--- src/rtl/cordic_seq_ctrl.sv ---
// Control sequencer for the CORDIC datapath core: accepts one packed {x, y, angle}
// request, steps the core through load, N-1 micro-rotations and two result captures.
module cordic_seq_ctrl #(
   parameter int B = 14,
   parameter int N = 7
) (
   input  logic                   clk,
   input  logic                   rst,
   input  logic                   in_valid,
   output logic                   in_ready,
   input  logic [2*B-1:0]         in_data,
   output logic                   out_valid,
   input  logic                   out_ready,
   output logic [2*B-1:0]         out_data,
   output logic                   busy,
   output logic [2*B-1:0]         core_data_w,
   output logic [8:1]             core_c,
   output logic [$clog2(N)-1:0]   core_cnt,
   input  logic [2*B-1:0]         core_data_r
);

   localparam int CW = $clog2(N);
   localparam logic [CW-1:0] LAST_ITER = CW'(N - 2);
   localparam logic [CW-1:0] CAP_CNT   = CW'(N - 1);

   typedef enum logic [2:0] {
      IDLE  = 3'd0,
      LOAD  = 3'd1,
      ITER  = 3'd2,
      CAP_X = 3'd3,
      CAP_Y = 3'd4,
      DONE  = 3'd5
   } state_t;

   state_t            state_reg, state_next;
   logic [CW-1:0]     count_reg, count_next;
   logic [2*B-1:0]    data_w_reg;
   logic              load_en;

   assign core_data_w = data_w_reg;

   always_ff @(posedge clk or negedge rst) begin
      if (!rst) begin
         state_reg  <= IDLE;
         count_reg  <= '0;
         data_w_reg <= '0;
      end else begin
         state_reg <= state_next;
         count_reg <= count_next;
         if (load_en) begin
            data_w_reg <= in_data;
         end
      end
   end

   always_comb begin
      state_next = state_reg;
      count_next = count_reg;
      load_en    = 1'b0;
      in_ready   = 1'b0;
      out_valid  = 1'b0;
      out_data   = '0;
      busy       = 1'b1;
      core_c     = '0;
      core_cnt   = '0;
      case (state_reg)
         IDLE: begin
            busy     = 1'b0;
            in_ready = 1'b1;
            if (in_valid) begin
               load_en    = 1'b1;
               state_next = LOAD;
            end
         end
         LOAD: begin
            core_c[1]  = 1'b1;
            core_c[2]  = 1'b1;
            core_c[8]  = 1'b1;
            count_next = '0;
            state_next = ITER;
         end
         ITER: begin
            core_c[2]  = 1'b1;
            core_cnt   = count_reg;
            count_next = count_reg + 1'b1;
            if (count_reg == LAST_ITER) begin
               state_next = CAP_X;
            end
         end
         CAP_X: begin
            core_c[6]  = 1'b1;
            core_cnt   = CAP_CNT;
            state_next = CAP_Y;
         end
         CAP_Y: begin
            core_c[5]  = 1'b1;
            core_c[7]  = 1'b1;
            core_cnt   = CAP_CNT;
            state_next = DONE;
         end
         DONE: begin
            // Capture enables are low here, so the core result is stable to pass through.
            out_valid = 1'b1;
            out_data  = core_data_r;
            in_ready  = out_ready;
            if (out_ready) begin
               if (in_valid) begin
                  load_en    = 1'b1;
                  state_next = LOAD;
               end else begin
                  state_next = IDLE;
               end
            end
         end
         default: state_next = IDLE;
      endcase
   end

endmodule
--- config.mk ---
export PLATFORM = asap7
export DESIGN_NAME = cordic_seq_ctrl
export DESIGN_NICKNAME = d
export VERILOG_FILES = /design/src/rtl/cordic_seq_ctrl.sv
export SDC_FILE = /design/constraint.sdc
export NUM_CORES = 1
export LEC_CHECK = 0
export CAP_MARGIN = 20
export CORE_MARGIN = 1
export CORE_UTILIZATION = 40
export CORNER = TC
export CTS_BUF_LIST = BUFx2_ASAP7_75t_R
export CTS_CLUSTER_DIAMETER = 20
export DETAILED_ROUTE_END_ITERATION = 8
export DONT_BUFFER_PORTS = 1
export SLEW_MARGIN = 25
export SYNTH_ARGS = -nofsm -noshare
export SYNTH_HDL_FRONTEND = slang
export SYNTH_SLANG_ARGS = --single-unit
export TNS_END_PERCENT = 20
--- constraint.sdc ---
# times in ps, capacitances in fF
create_clock -name clk -period 460 [get_ports clk]
set_input_delay 138 -clock clk [delete_from_list [all_inputs] [get_ports clk]]
set_output_delay 138 -clock clk [all_outputs]
set_load 0.5 [all_outputs]
-- Word-level counts from Yosys, hierarchy flattened
Index checks and enable logic that the tools add are counted.
- $add $sub $neg: 1
- multipliers: 0
- div/mod/pow operators: 0
- order comparisons: 0
- equal/unequal tests: 9
- shift operators: 0
- multiplexer cells: 18
- bitwise gates (word level): 0
- reductions and logical operators: 5
- operator list (cell ; number):
    $mux W28 ; 1
    $pmux W3 S6 ; 1
    $pmux W3 S2 ; 2
    $eq A3 B3 Y1 const B ; 3
    $mux W1 ; 9
    $mux W3 ; 3
    $eq A3 B2 Y1 const B ; 2
    $ne A2 B2 Y1 const B ; 3
    $pmux W1 S2 ; 2
    $reduce_or A2 Y1 ; 2
    $add A3 B1 Y3 const B ; 1
    $eq A3 B1 Y1 const B ; 1
    $logic_not A3 Y1 ; 1
    $reduce_and A3 Y1 ; 1
    $reduce_bool A2 Y1 ; 1
- bits in registers: 34
- latch bits: 0
- memory bits (writable): 0
- memory bits (read-only): 0
- logic and storage cells: 36
- memories: 0

-- Longest topological paths before layout
Gate-level depths: netlist (run 1).
- depth in word-level cells: 3
- gate-level depth with buffers: 7

-- Worst setup path before layout (run 1)
Ideal clock, no wire load.
- kind: flip-flop to output port
- from: register state_reg[0]
- to: output core_c[2] (netlist bit)
- arrival: 193.3 ps
- path slack: 128.7 ps
- cell stages (with the launch flop): 5
- path buffers: 2
- cell sequence: DFFASRHQNx1 > BUFx2 > XOR2x2 > AND2x2 > BUFx2
- cells in the longest elaborated chain, start to end: 3
- elaborated cells on any way between the ends: 4
- those cells by class: eq/ne (2); mux (1); reduce/logical (1)
- RTL lines (what ; line ; text):
    from (decl) ; 35 ; state_t state_reg, state_next;
    from (signal assigned) ; 48 ; state_reg <= state_next;
    $eq A3 B1 Y1 or $eq A3 B2 Y1 (tied branches) ; 66 ; case (state_reg)
    $reduce_or A2 Y1 (no source line) * ; - ;
    $mux W1 * ; 66 ;
    to (decl) ; 17 ; output logic [8:1] core_c,
Every way passes the cells marked *; elsewhere a longest branch is shown, timed or not.

-- Worst setup path in the final report (run 1)
- from: register state_reg[1]
- to: output out_data[10]
- cells in the longest elaborated chain, start to end: 2
- RTL lines (what ; line ; text):
    $eq A3 B3 Y1 ; 66 ;
    $mux W28 ; 66 ;
    to (decl) ; 14 ; output logic [2*B-1:0] out_data,
Every way passes these cells.

==> impl_results.md, run 1 <==
- Status: finished, final reports clean
- Via count: between 2000 and 3000
- Commonest non-fill, non-tap cell in the layout: INVx1
- Setup bufs post-CTS: 0
- I/O pin count: 130
- Crit-path max FO: 30
- Adder-Cell Fraction of Synth Area: 0
- Placer Congestion: about 0.55
- Initial Utilization: 0.414
- Post-synth cell types: 27
- First-pass GRT wire length: 1300 um
- Total GRT Usage: 0.0760
- Max-slew headroom: 0.352
- Antenna Cells: 0
- CTS Buffer Depth: 2
- Drt total wl: ~820 um
- Startpoint types: flip-flop
- Core area: approximately 86 um2
- DIE AREA: between 100 and 150 um2
- Die Span Y: roughly 11 um
- Layout area overhead: 5.01%
- Min-Delay Path Class: primary input to asynchronous set/reset pin
- Residual DRC: 0
- Pwr/cell area: ~14000 nW/um2
- Clock Skew: roughly 4 ps
- GRT Residual Overflow: 0
- Max-cap viol count: 0
- FF-to-FF setup slack: 144 ps
- Flip-flop count of the largest register after layout: 28
- Worst-path clk slew: 32 ps
- Worst skew pair latency: between 50 and 60 ps
- DP Wirelength: approximately 570 um
- Commonest non-fill, non-tap cells in the layout: 62 x INVx1, 34 x AND3x1, 34 x AND2x2, 34 x DFFASRHQNx1, 34 x TIEHIx1
- Root Driver: BUFx2
- Synth warn: 1
- Period utilization: 0.889
- DRT antenna net count: 0
- Number of gates resized after CTS: 0
- CTS tree: built
- Slowest cell on crit path: DFFASRHQNx1
- RSZ-0062 raised after global routing: no
- Final hold vios: 0
- Setup violations, final: 0
- Final nets: 359
- Main combinational cell family by area after synthesis: compound AO/OA/AOI/OAI gates
- Final TNS setup: 0 ps
- # port buffers: 0
- Fmax: 2440 MHz
- WP data required: approximately 320 ps
- Largest net degree at the start of global routing: 35
- Critical register-to-register path startpoint: state_reg[1]
- Cts bufs inserted: 5
- Crit path largest cell delay: approximately 100 ps
- Peak supply drop: 2630 uV
- Post-synthesis sequential area ratio: 0.363
- Synthesized area per cell: 0.127 um2
- Avg WL per Cell: about 2.2 um
- Cell Area, Synth: approximately 35 um2
- Hold Buf Count CTS: 0
- Die width: roughly 11 um
- Gate Count Post-Synth: 280
- Clock sinks: 34
- Share of post-route cells with drive strength above 1: 0.271
- Pleak: between 20 and 25 nW
- Path depth of the worst reg2reg path: 3
- DR pass1 iterations: 4
- Vias per cell: 7.00
- Pwr Total: roughly 0.0005 W
- Crit. End Element: primary output
- Critical register-to-register path endpoint: core_data_w[13]
- Post-synthesis compound-gate area fraction: 0.276
- # H-tree levels: 2
- FF+latch count, synth: 34
- Setup CP Type: flip-flop to primary output
- Worst Path Arrival: between 200 and 300 ps
- Max Slew Vio Count: 0
- Num rows: 34
- Tightest Pin Transition: around 210 ps
- Post-synthesis xor/xnor area fraction: 0.00452
- Worst path cell trace: AND3x1, BUFx3, AND2x2
- Drt initial violations: slightly below 90
- Final Critical Period: approximately 410 ps
- Vias in the first global route: between 2000 and 3000
- Simple-Gate Fraction of Synth Area: 0.202
-- metal layers --
layer | track usage | wire length [um]
M2 | 0.157 | 311
M3 | 0.144 | 369
M4 | 0.0436 | 99
M5 | 0.0302 | 39
M6 | 0 | 0
M7 | 0 | 0
-- cell families (layout without fill, tap and decap cells) --
kind of cell | after synthesis | in the layout
simple gates | 81 | 81
buf+inv | 90 | 75
other cells | 2 | 36
compound gates | 72 | 72
xor+xnor | 1 | 1
flops | 34 | 34
-- Yosys cell counts --
master / n / area share
AND2x2: 34 / 0.084
AND3x1: 34 / 0.084
AND3x2: 1 / 0.0029
AND4x1: 2 / 0.0058
AND5x1: 1 / 0.0033
AO21x1: 9 / 0.022
AO22x1: 1 / 0.0037
AOI211x1: 28 / 0.14
AOI21x1: 1 / 0.0033
BUFx12f: 2 / 0.015
BUFx2: 19 / 0.039
BUFx3: 2 / 0.0049
BUFx6f: 3 / 0.012
DFFASRHQNx1: 34 / 0.36
INVx1: 62 / 0.076
INVx3: 1 / 0.0021
INVx4: 1 / 0.0025
NAND2x1: 6 / 0.015
NOR2x1: 1 / 0.0025
OA211x2: 28 / 0.092
OA21x2: 3 / 0.0086
OA222x2: 1 / 0.0049
OAI21x1: 1 / 0.0033
OR3x1: 2 / 0.0049
TIEHIx1: 1 / 0.0012
TIELOx1: 1 / 0.0012
XOR2x2: 1 / 0.0045
-- per-stage QoR --
step / setup slack, ps / hold slack, ps / cell area [um2] / util / instances
after floorplan: 129 / 63.8 / 37.0 / - / 314
after CTS: 52.1 / 55.6 / 37.3 / 0.435 / 367
after global routing: 39.0 / 51.5 / 37.3 / 0.435 / 367
after detailed placement: 116 / 66.5 / 36.8 / 0.429 / 360
final: 51.0 / 58.1 / 37.3 / 0.435 / 367
after global placement: 117 / 66.0 / 36.8 / 0.429 / 360
-- how the worst max path moves through the flow --
| stage | startpoint | end | slack [ps] | depth (start not counted) |
|---|---|---|---|---|
| global route | state_reg[1] | out_data[26] | 39 | 3 |
| detailed placement | state_reg[1] | out_data[10] | 116 | 3 |
| floorplan | state_reg[0] | core_c[2] | 129 | 4 |
| global placement | state_reg[1] | out_data[13] | 117 | 3 |
| CTS | state_reg[1] | out_data[10] | 52 | 3 |
| finish | state_reg[1] | out_data[10] | 51 | 3 |
-- area by class of cell --
type                       count  area (um2)
tap                           68        1.98
sequential                    34        12.9
fill                         486        48.5
clock inverter                 2       0.117
inverter                      64        2.87
tie                           36        1.57
multi-input combinational    154        17.1
clock buffer                   5       0.365
timing repair buffer           4       0.350
-- power breakdown --
part	switching [W]	leakage [nW]	internal [W]
registers	0.0000450	5.82	0.000151
logic	0.000152	17.1	0.000124
clock network	0.0000294	0.443	0.0000123
-- worst max-delay path, delay by kind of cell (launching register included) --
| kind | cells | cell delay (ps) |
|---|---|---|
| AND/OR/NAND/NOR | 2 | 70 |
| flip-flops | 1 | 104 |
| buffers and inverters | 1 | 39 |
Power figures use the tool's default switching activity.
==> run 2, diff against run 1 <==
--- a/config.mk
+++ b/config.mk
@@ -5,7 +5,9 @@
 export SDC_FILE = /design/constraint.sdc
 export NUM_CORES = 1
 export LEC_CHECK = 0
+export ABC_AREA = 1
 export CAP_MARGIN = 20
+export CORE_ASPECT_RATIO = 0.75
 export CORE_MARGIN = 1
 export CORE_UTILIZATION = 40
 export CORNER = TC
==> run 2 against run 1 <==
Total power fell by 15%; critical path type unchanged; critical endpoint unchanged; area after synthesis down 7.1%; via count fell by 18%; global-route usage decreased by 0.74 points; highest routed layer unchanged.
==> impl_results.md, run 2 <==
- Status: finished, final reports clean
- I/O pin count: between 100 and 150
- Synthesized area per cell: 0.138 um2
- Final Critical Period: about 440 ps
- Hold Buf Count CTS: 0
- Commonest non-fill, non-tap cell in the layout: INVx1
- Final TNS setup: 0 ps
- Residual DRC: 0
- Share of post-route cells with drive strength above 1: 0.179
- Die width: 12.5 um
- Fmax: ~2300 MHz
- Clock Power Share: 0.098
- Max-slew headroom: 0.430
- Layout area overhead: 5.35%
- Max Slew Vio Count: 0
- Startpoint types: flip-flop
- Root Driver: BUFx2
- Top-count cell post-synth: INVx1
- Area leader, netlist: DFFASRHQNx1
- Synth warn: 1
- CTS tree: built
- Number of gates resized after CTS: 0
- Core area: roughly 79 um2
- Commonest non-fill, non-tap cells in the layout: 36 x INVx1, 34 x DFFASRHQNx1, 34 x TIEHIx1, 33 x NAND2x1, 32 x OAI21x1
- Peak supply drop: between 3000 and 4000 uV
- Internal power: about 0.00023 W
- Setup violations, final: 0
- Async S/R FF share, synth: 1.00
- Drt total wl: between 600 and 700 um
- Worst skew pair latency: a little over 50 ps
- Largest net degree at the start of global routing: 35
- Post-synthesis sequential area ratio: 0.391
- Num rows: 28
- Filler cells: around 410
- FF+latch count, synth: 34
- Vias per cell: between 6 and 7
- Placer Congestion: slightly above 0.5
- Gate power share: 0.530
- Total GRT Usage: 0.0686
- Period utilization: 0.954
- RSZ-0062 raised after global routing: no
- Post-synth cell types: 26
- Pleak: between 20 and 25 nW
- Reg power frac: 0.372
- Max-cap viol count: 0
- Sw Share: 0.477
- Setup CP Type: flip-flop to primary output
- Placed Area: between 30 and 40 um2
- Crit-path max FO: 31
- Avg WL per Cell: between 2 and 2.5 um
- DR pass1 iterations: 2
- GRT Residual Overflow: 0
- CTS Buffer Depth: 2
- Drt initial violations: 22
- Initial Utilization: 0.418
- DIE AREA: 123 um2
- Die Span Y: between 9 and 10 um
- Worst-path clk slew: ~34 ps
- Setup bufs post-CTS: 0
- Final Cell Area: roughly 35 um2
- Clock sinks: 34
- Worst Path Arrival: 301 ps
- Final hold vios: 0
- # H-tree levels: 2
- Flip-flop count of the largest register after layout: 28
- WP data required: 322 ps
- Net switching power: between 0.0002 and 0.00025 W
- Top cells by count, synth: 37 x INVx1, 34 x DFFASRHQNx1, 33 x NAND2x1
- Pwr/cell area: around 13000 nW/um2
- DP Wirelength: around 510 um
- First-pass GRT wire length: 1050 um
- Vias in the first global route: roughly 2100
- Tightest Pin Transition: 182 ps
- DRT antenna net count: 0
- Synth top area cells: DFFASRHQNx1 39%, NAND3x1 14%, OAI21x1 11%, NAND2x1 8.8%, AND2x2 7.4%
- Cts bufs inserted: 5
- Top_reg_cell synth: DFFASRHQNx1
- Post-synth top area share: 0.391
- Clock Skew: 4.74 ps
- Cell Area, Synth: approximately 33 um2
- Antenna Cells: 0
- Final nets: ~320
- Min-Delay Path Class: primary input to asynchronous set/reset pin
- Via count: between 2000 and 2500
- # port buffers: 0
- Gate Count Post-Synth: between 200 and 250
- Crit. End Element: primary output
==> run 2: cell types whose count changed in the layout (fill, tap and decap cells not counted), sizes merged, moves of 2 or more <==
cell	delta
AOI211	-28
INV	-24
NAND2	+28
AND3	-32
NAND3	+30
OAI21	+31
AND4	-2
NOR2	+3
AND2	-6
OA211	-28
OA21	-2
AO21	-7
==> run 2: power by group through the flow <==
stage	registers, W	clock network (W)	logic (W)
final	0.000163	0.0000428	0.000232
after global routing	0.000165	0.0000463	0.000250
after CTS	0.000163	0.0000440	0.000237
after detailed placement	0.000166	0	0.000237
after global placement	0.000166	0	0.000234
after floorplan	0.000162	0	0.000246
==> run 2: final timing paths <==
check	depth (start not counted)	to	slack, ps	startpoint
setup / recovery	3	out_data[10]	21	state_reg[1]
hold / removal	0	count_reg[2]	56	rst
setup reg to reg	6	core_data_w[10]	106	state_reg[1]
hold reg to reg	3	core_data_w[19]	66	core_data_w[19]
max in group asynchronous	0	core_data_w[20]	385	rst
min in group clk	3	core_data_w[19]	66	core_data_w[19]
==> run 2: layout make-up <==
class,count,area (um2),share of cell area
multi-input cells,142,16.1,0.463
flip-flops and latches,34,12.9,0.371
inverters,39,1.75,0.0504
well taps,56,1.63,0.0470
tie cells,36,1.57,0.0453
clock buffers,5,0.365,0.0105
repair buffers,3,0.262,0.00756
clock inverters,3,0.175,0.00504
==> run 2: critical path, stage by stage, from the launching register on <==
cell	delay (ps)
DFFASRHQNx1	88
INVx2	24
NOR3x1	87
AND2x2	45
==> run 2: kinds of logic (layout without fill, tap and decap cells) <==
logic type,after synthesis,after routing,share of synthesized area
flops,34,34,0.391
other cells,2,36,0.00265
xor+xnor,1,1,0.00487
simple gates,102,102,0.345
buf+inv,61,50,0.119
compound gates,39,39,0.138
==> run 2: layer usage <==
metal	routed length, um	GRT usage
M2	226	0.142
M3	289	0.120
M4	79	0.0405
M7	0	0
M5	82	0.0378
M6	0	0
==> run 2: through the flow <==
| stage | cells | setup WS, ps | hold WS [ps] | power (W) | utilization |
|---|---|---|---|---|---|
| floorplan | 273 | 113 | 65.4 | 0.000408 | - |
| global placement | 310 | 89.3 | 68.2 | 0.000400 | 0.434 |
| detailed placement | 310 | 83.3 | 68.2 | 0.000403 | 0.434 |
| CTS | 318 | 19.1 | 54.8 | 0.000445 | 0.441 |
| global route | 318 | 5.28 | 51.5 | 0.000461 | 0.441 |
| finish | 318 | 21.3 | 56.2 | 0.000438 | 0.441 |
==> run 3, diff against run 2 <==
--- a/config.mk
+++ b/config.mk
@@ -15,6 +15,7 @@
 export CTS_CLUSTER_DIAMETER = 20
 export DETAILED_ROUTE_END_ITERATION = 8
 export DONT_BUFFER_PORTS = 1
+export PLACE_DENSITY = 0.66
 export SLEW_MARGIN = 25
 export SYNTH_ARGS = -nofsm -noshare
 export SYNTH_HDL_FRONTEND = slang
==> run 3 against run 2 <==
Clock-buffer cell count is 1 higher; combinational power hardly changed; critical path depth stayed put; fmax is 0.10% lower.
==> impl_results.md, run 3 (synthesis gave the netlist of run 2 again) <==
- Vias in the first global route: a little over 2000
- Startpoint types: flip-flop
- Final hold vios: 0
- Antenna Cells: 0
- Setup bufs post-CTS: 0
- Flip-flop count of the largest register after layout: 28
- Pwr/cell area: around 13000 nW/um2
- Placer Congestion: approximately 0.52
- I/O pin count: 130
- CTS tree: built
- Initial Utilization: 0.418
- M2 WL: approximately 240 um
- Max-cap viol count: 0
- Drt initial violations: 25
- RSZ-0062 raised after global routing: no
- Post-Place Worst Slack: around 85 ps
- Max-slew headroom: 0.426
- Period utilization: 0.955
- Critical register-to-register path startpoint: state_reg[1]
- DIE AREA: 123 um2
- Max Slew Vio Count: 0
- Core area: 78.8 um2
- DRT antenna net count: 0
- DR pass1 iterations: 3
- GRT Residual Overflow: 0
- Via count: 2089
- Setup CP Type: flip-flop to primary output
- Root Driver: BUFx2
- M4 wire length: between 90 and 100 um
- Peak supply drop: approximately 4600 uV
- First-pass GRT wire length: 1060 um
- Avg WL per Cell: 2.14 um
- Top delay family on crit path: simple AND/OR/NAND/NOR gates
- CTS Buffer Depth: 2
- Commonest non-fill, non-tap cell in the layout: INVx1
- WL M3: between 200 and 300 um
- Fin cells: 318
- Pwr Total: 0.000441 W
- Placed cells: 310
- Pleak: a little over 20 nW
- Final setup margin: around 21 ps
- Die width: approximately 12 um
- Worst-path clk slew: roughly 33 ps
- Num rows: 28
- Fmax: 2280 MHz
- Crit-path max FO: 31
- Setup violations, final: 0
- Share of post-route cells with drive strength above 1: 0.179
- DP Wirelength: roughly 520 um
- Residual DRC: 0
- Cts bufs inserted: 5
- Worst path bufs/invs: 1
- Worst skew pair latency: 51 ps
- Tightest Pin Transition: 184 ps
- Filler cells: around 410
- Critical path startpoint: state_reg[1]
- Final Critical Period: between 400 and 500 ps
- Worst Path Arrival: around 300 ps
- Crit path largest cell delay: between 80 and 90 ps
- Die Span Y: roughly 10 um
- Total GRT Usage: 0.0685
- Final TNS setup: 0 ps
- Area of the multi-input gates: about 16 um2
- Crit. End Element: primary output
- Layout area overhead: 5.40%
- Critical register-to-register path endpoint: core_data_w[10]
- Largest net degree at the start of global routing: 35
- Slowest cell on crit path: NOR3x1
- Vias per cell: about 6.6
- Clock sinks: 34
- WP data required: about 320 ps
- FF-to-FF setup slack: approximately 100 ps
- Hold Buf Count CTS: 0
- Drt total wl: 682 um
- Status: finished, final reports clean
- Register area: 12.9 um2
- # H-tree levels: 2
- Commonest non-fill, non-tap cells in the layout: 36 x INVx1, 34 x DFFASRHQNx1, 34 x TIEHIx1, 33 x NAND2x1, 32 x OAI21x1
- Path depth of the worst reg2reg path: 6
- Final nets: 321
- Worst path cell trace: INVx2, NOR3x1, AND2x2
- # port buffers: 0
- Min-Delay Path Class: primary input to asynchronous set/reset pin
- Number of gates resized after CTS: 0
- Clock Skew: ~5.2 ps
-- run 3: final cells by class --
type,count,area share
clock buffer,6,0.0126
sequential,34,0.371
tap,56,0.0470
multi-input combinational,142,0.463
tie,36,0.0453
clock inverter,2,0.00336
timing repair buffer,3,0.00755
inverter,39,0.0504
-- run 3: worst max-delay path by stage --
stage	endpoint	slack, ps	depth (start not counted)
detailed placement	out_data[25]	85	3
floorplan	core_c[2]	113	5
global placement	out_data[0]	90	3
global route	out_data[10]	6	3
finish	out_data[26]	21	3
CTS	out_data[25]	20	3
-- run 3: stage by stage --
stage                     instance area, um2  hold WS (ps)  utilization
after global routing                    34.7          51.3        0.441
after floorplan                         34.5          65.4            -
after detailed placement                34.2          68.9        0.434
final                                   34.7          57.1        0.441
after CTS                               34.7          54.7        0.441
after global placement                  34.2          68.0        0.434
-- run 3: report_power, final --
part           switching [W]  internal [W]  leakage (nW)
Clock              0.0000296     0.0000143         0.512
Sequential         0.0000213      0.000142          5.70
Combinational       0.000159     0.0000748          13.9
-- run 3: worst reg2reg max path, stage delays in order, from the launching register on --
cell and delay, ps:
DFFASRHQNx1 89, INVx2 28, NOR3x1 78, AOI21x1 31, BUFx3 62, OAI21x1 37
NAND2x2 17
-- run 3: routing by layer --
layer / track usage / part of all wire
M5: 0.0368 / 0.11
M6: 0 / 0
M7: 0 / 0
M3: 0.115 / 0.40
M2: 0.148 / 0.34
M4: 0.0421 / 0.14
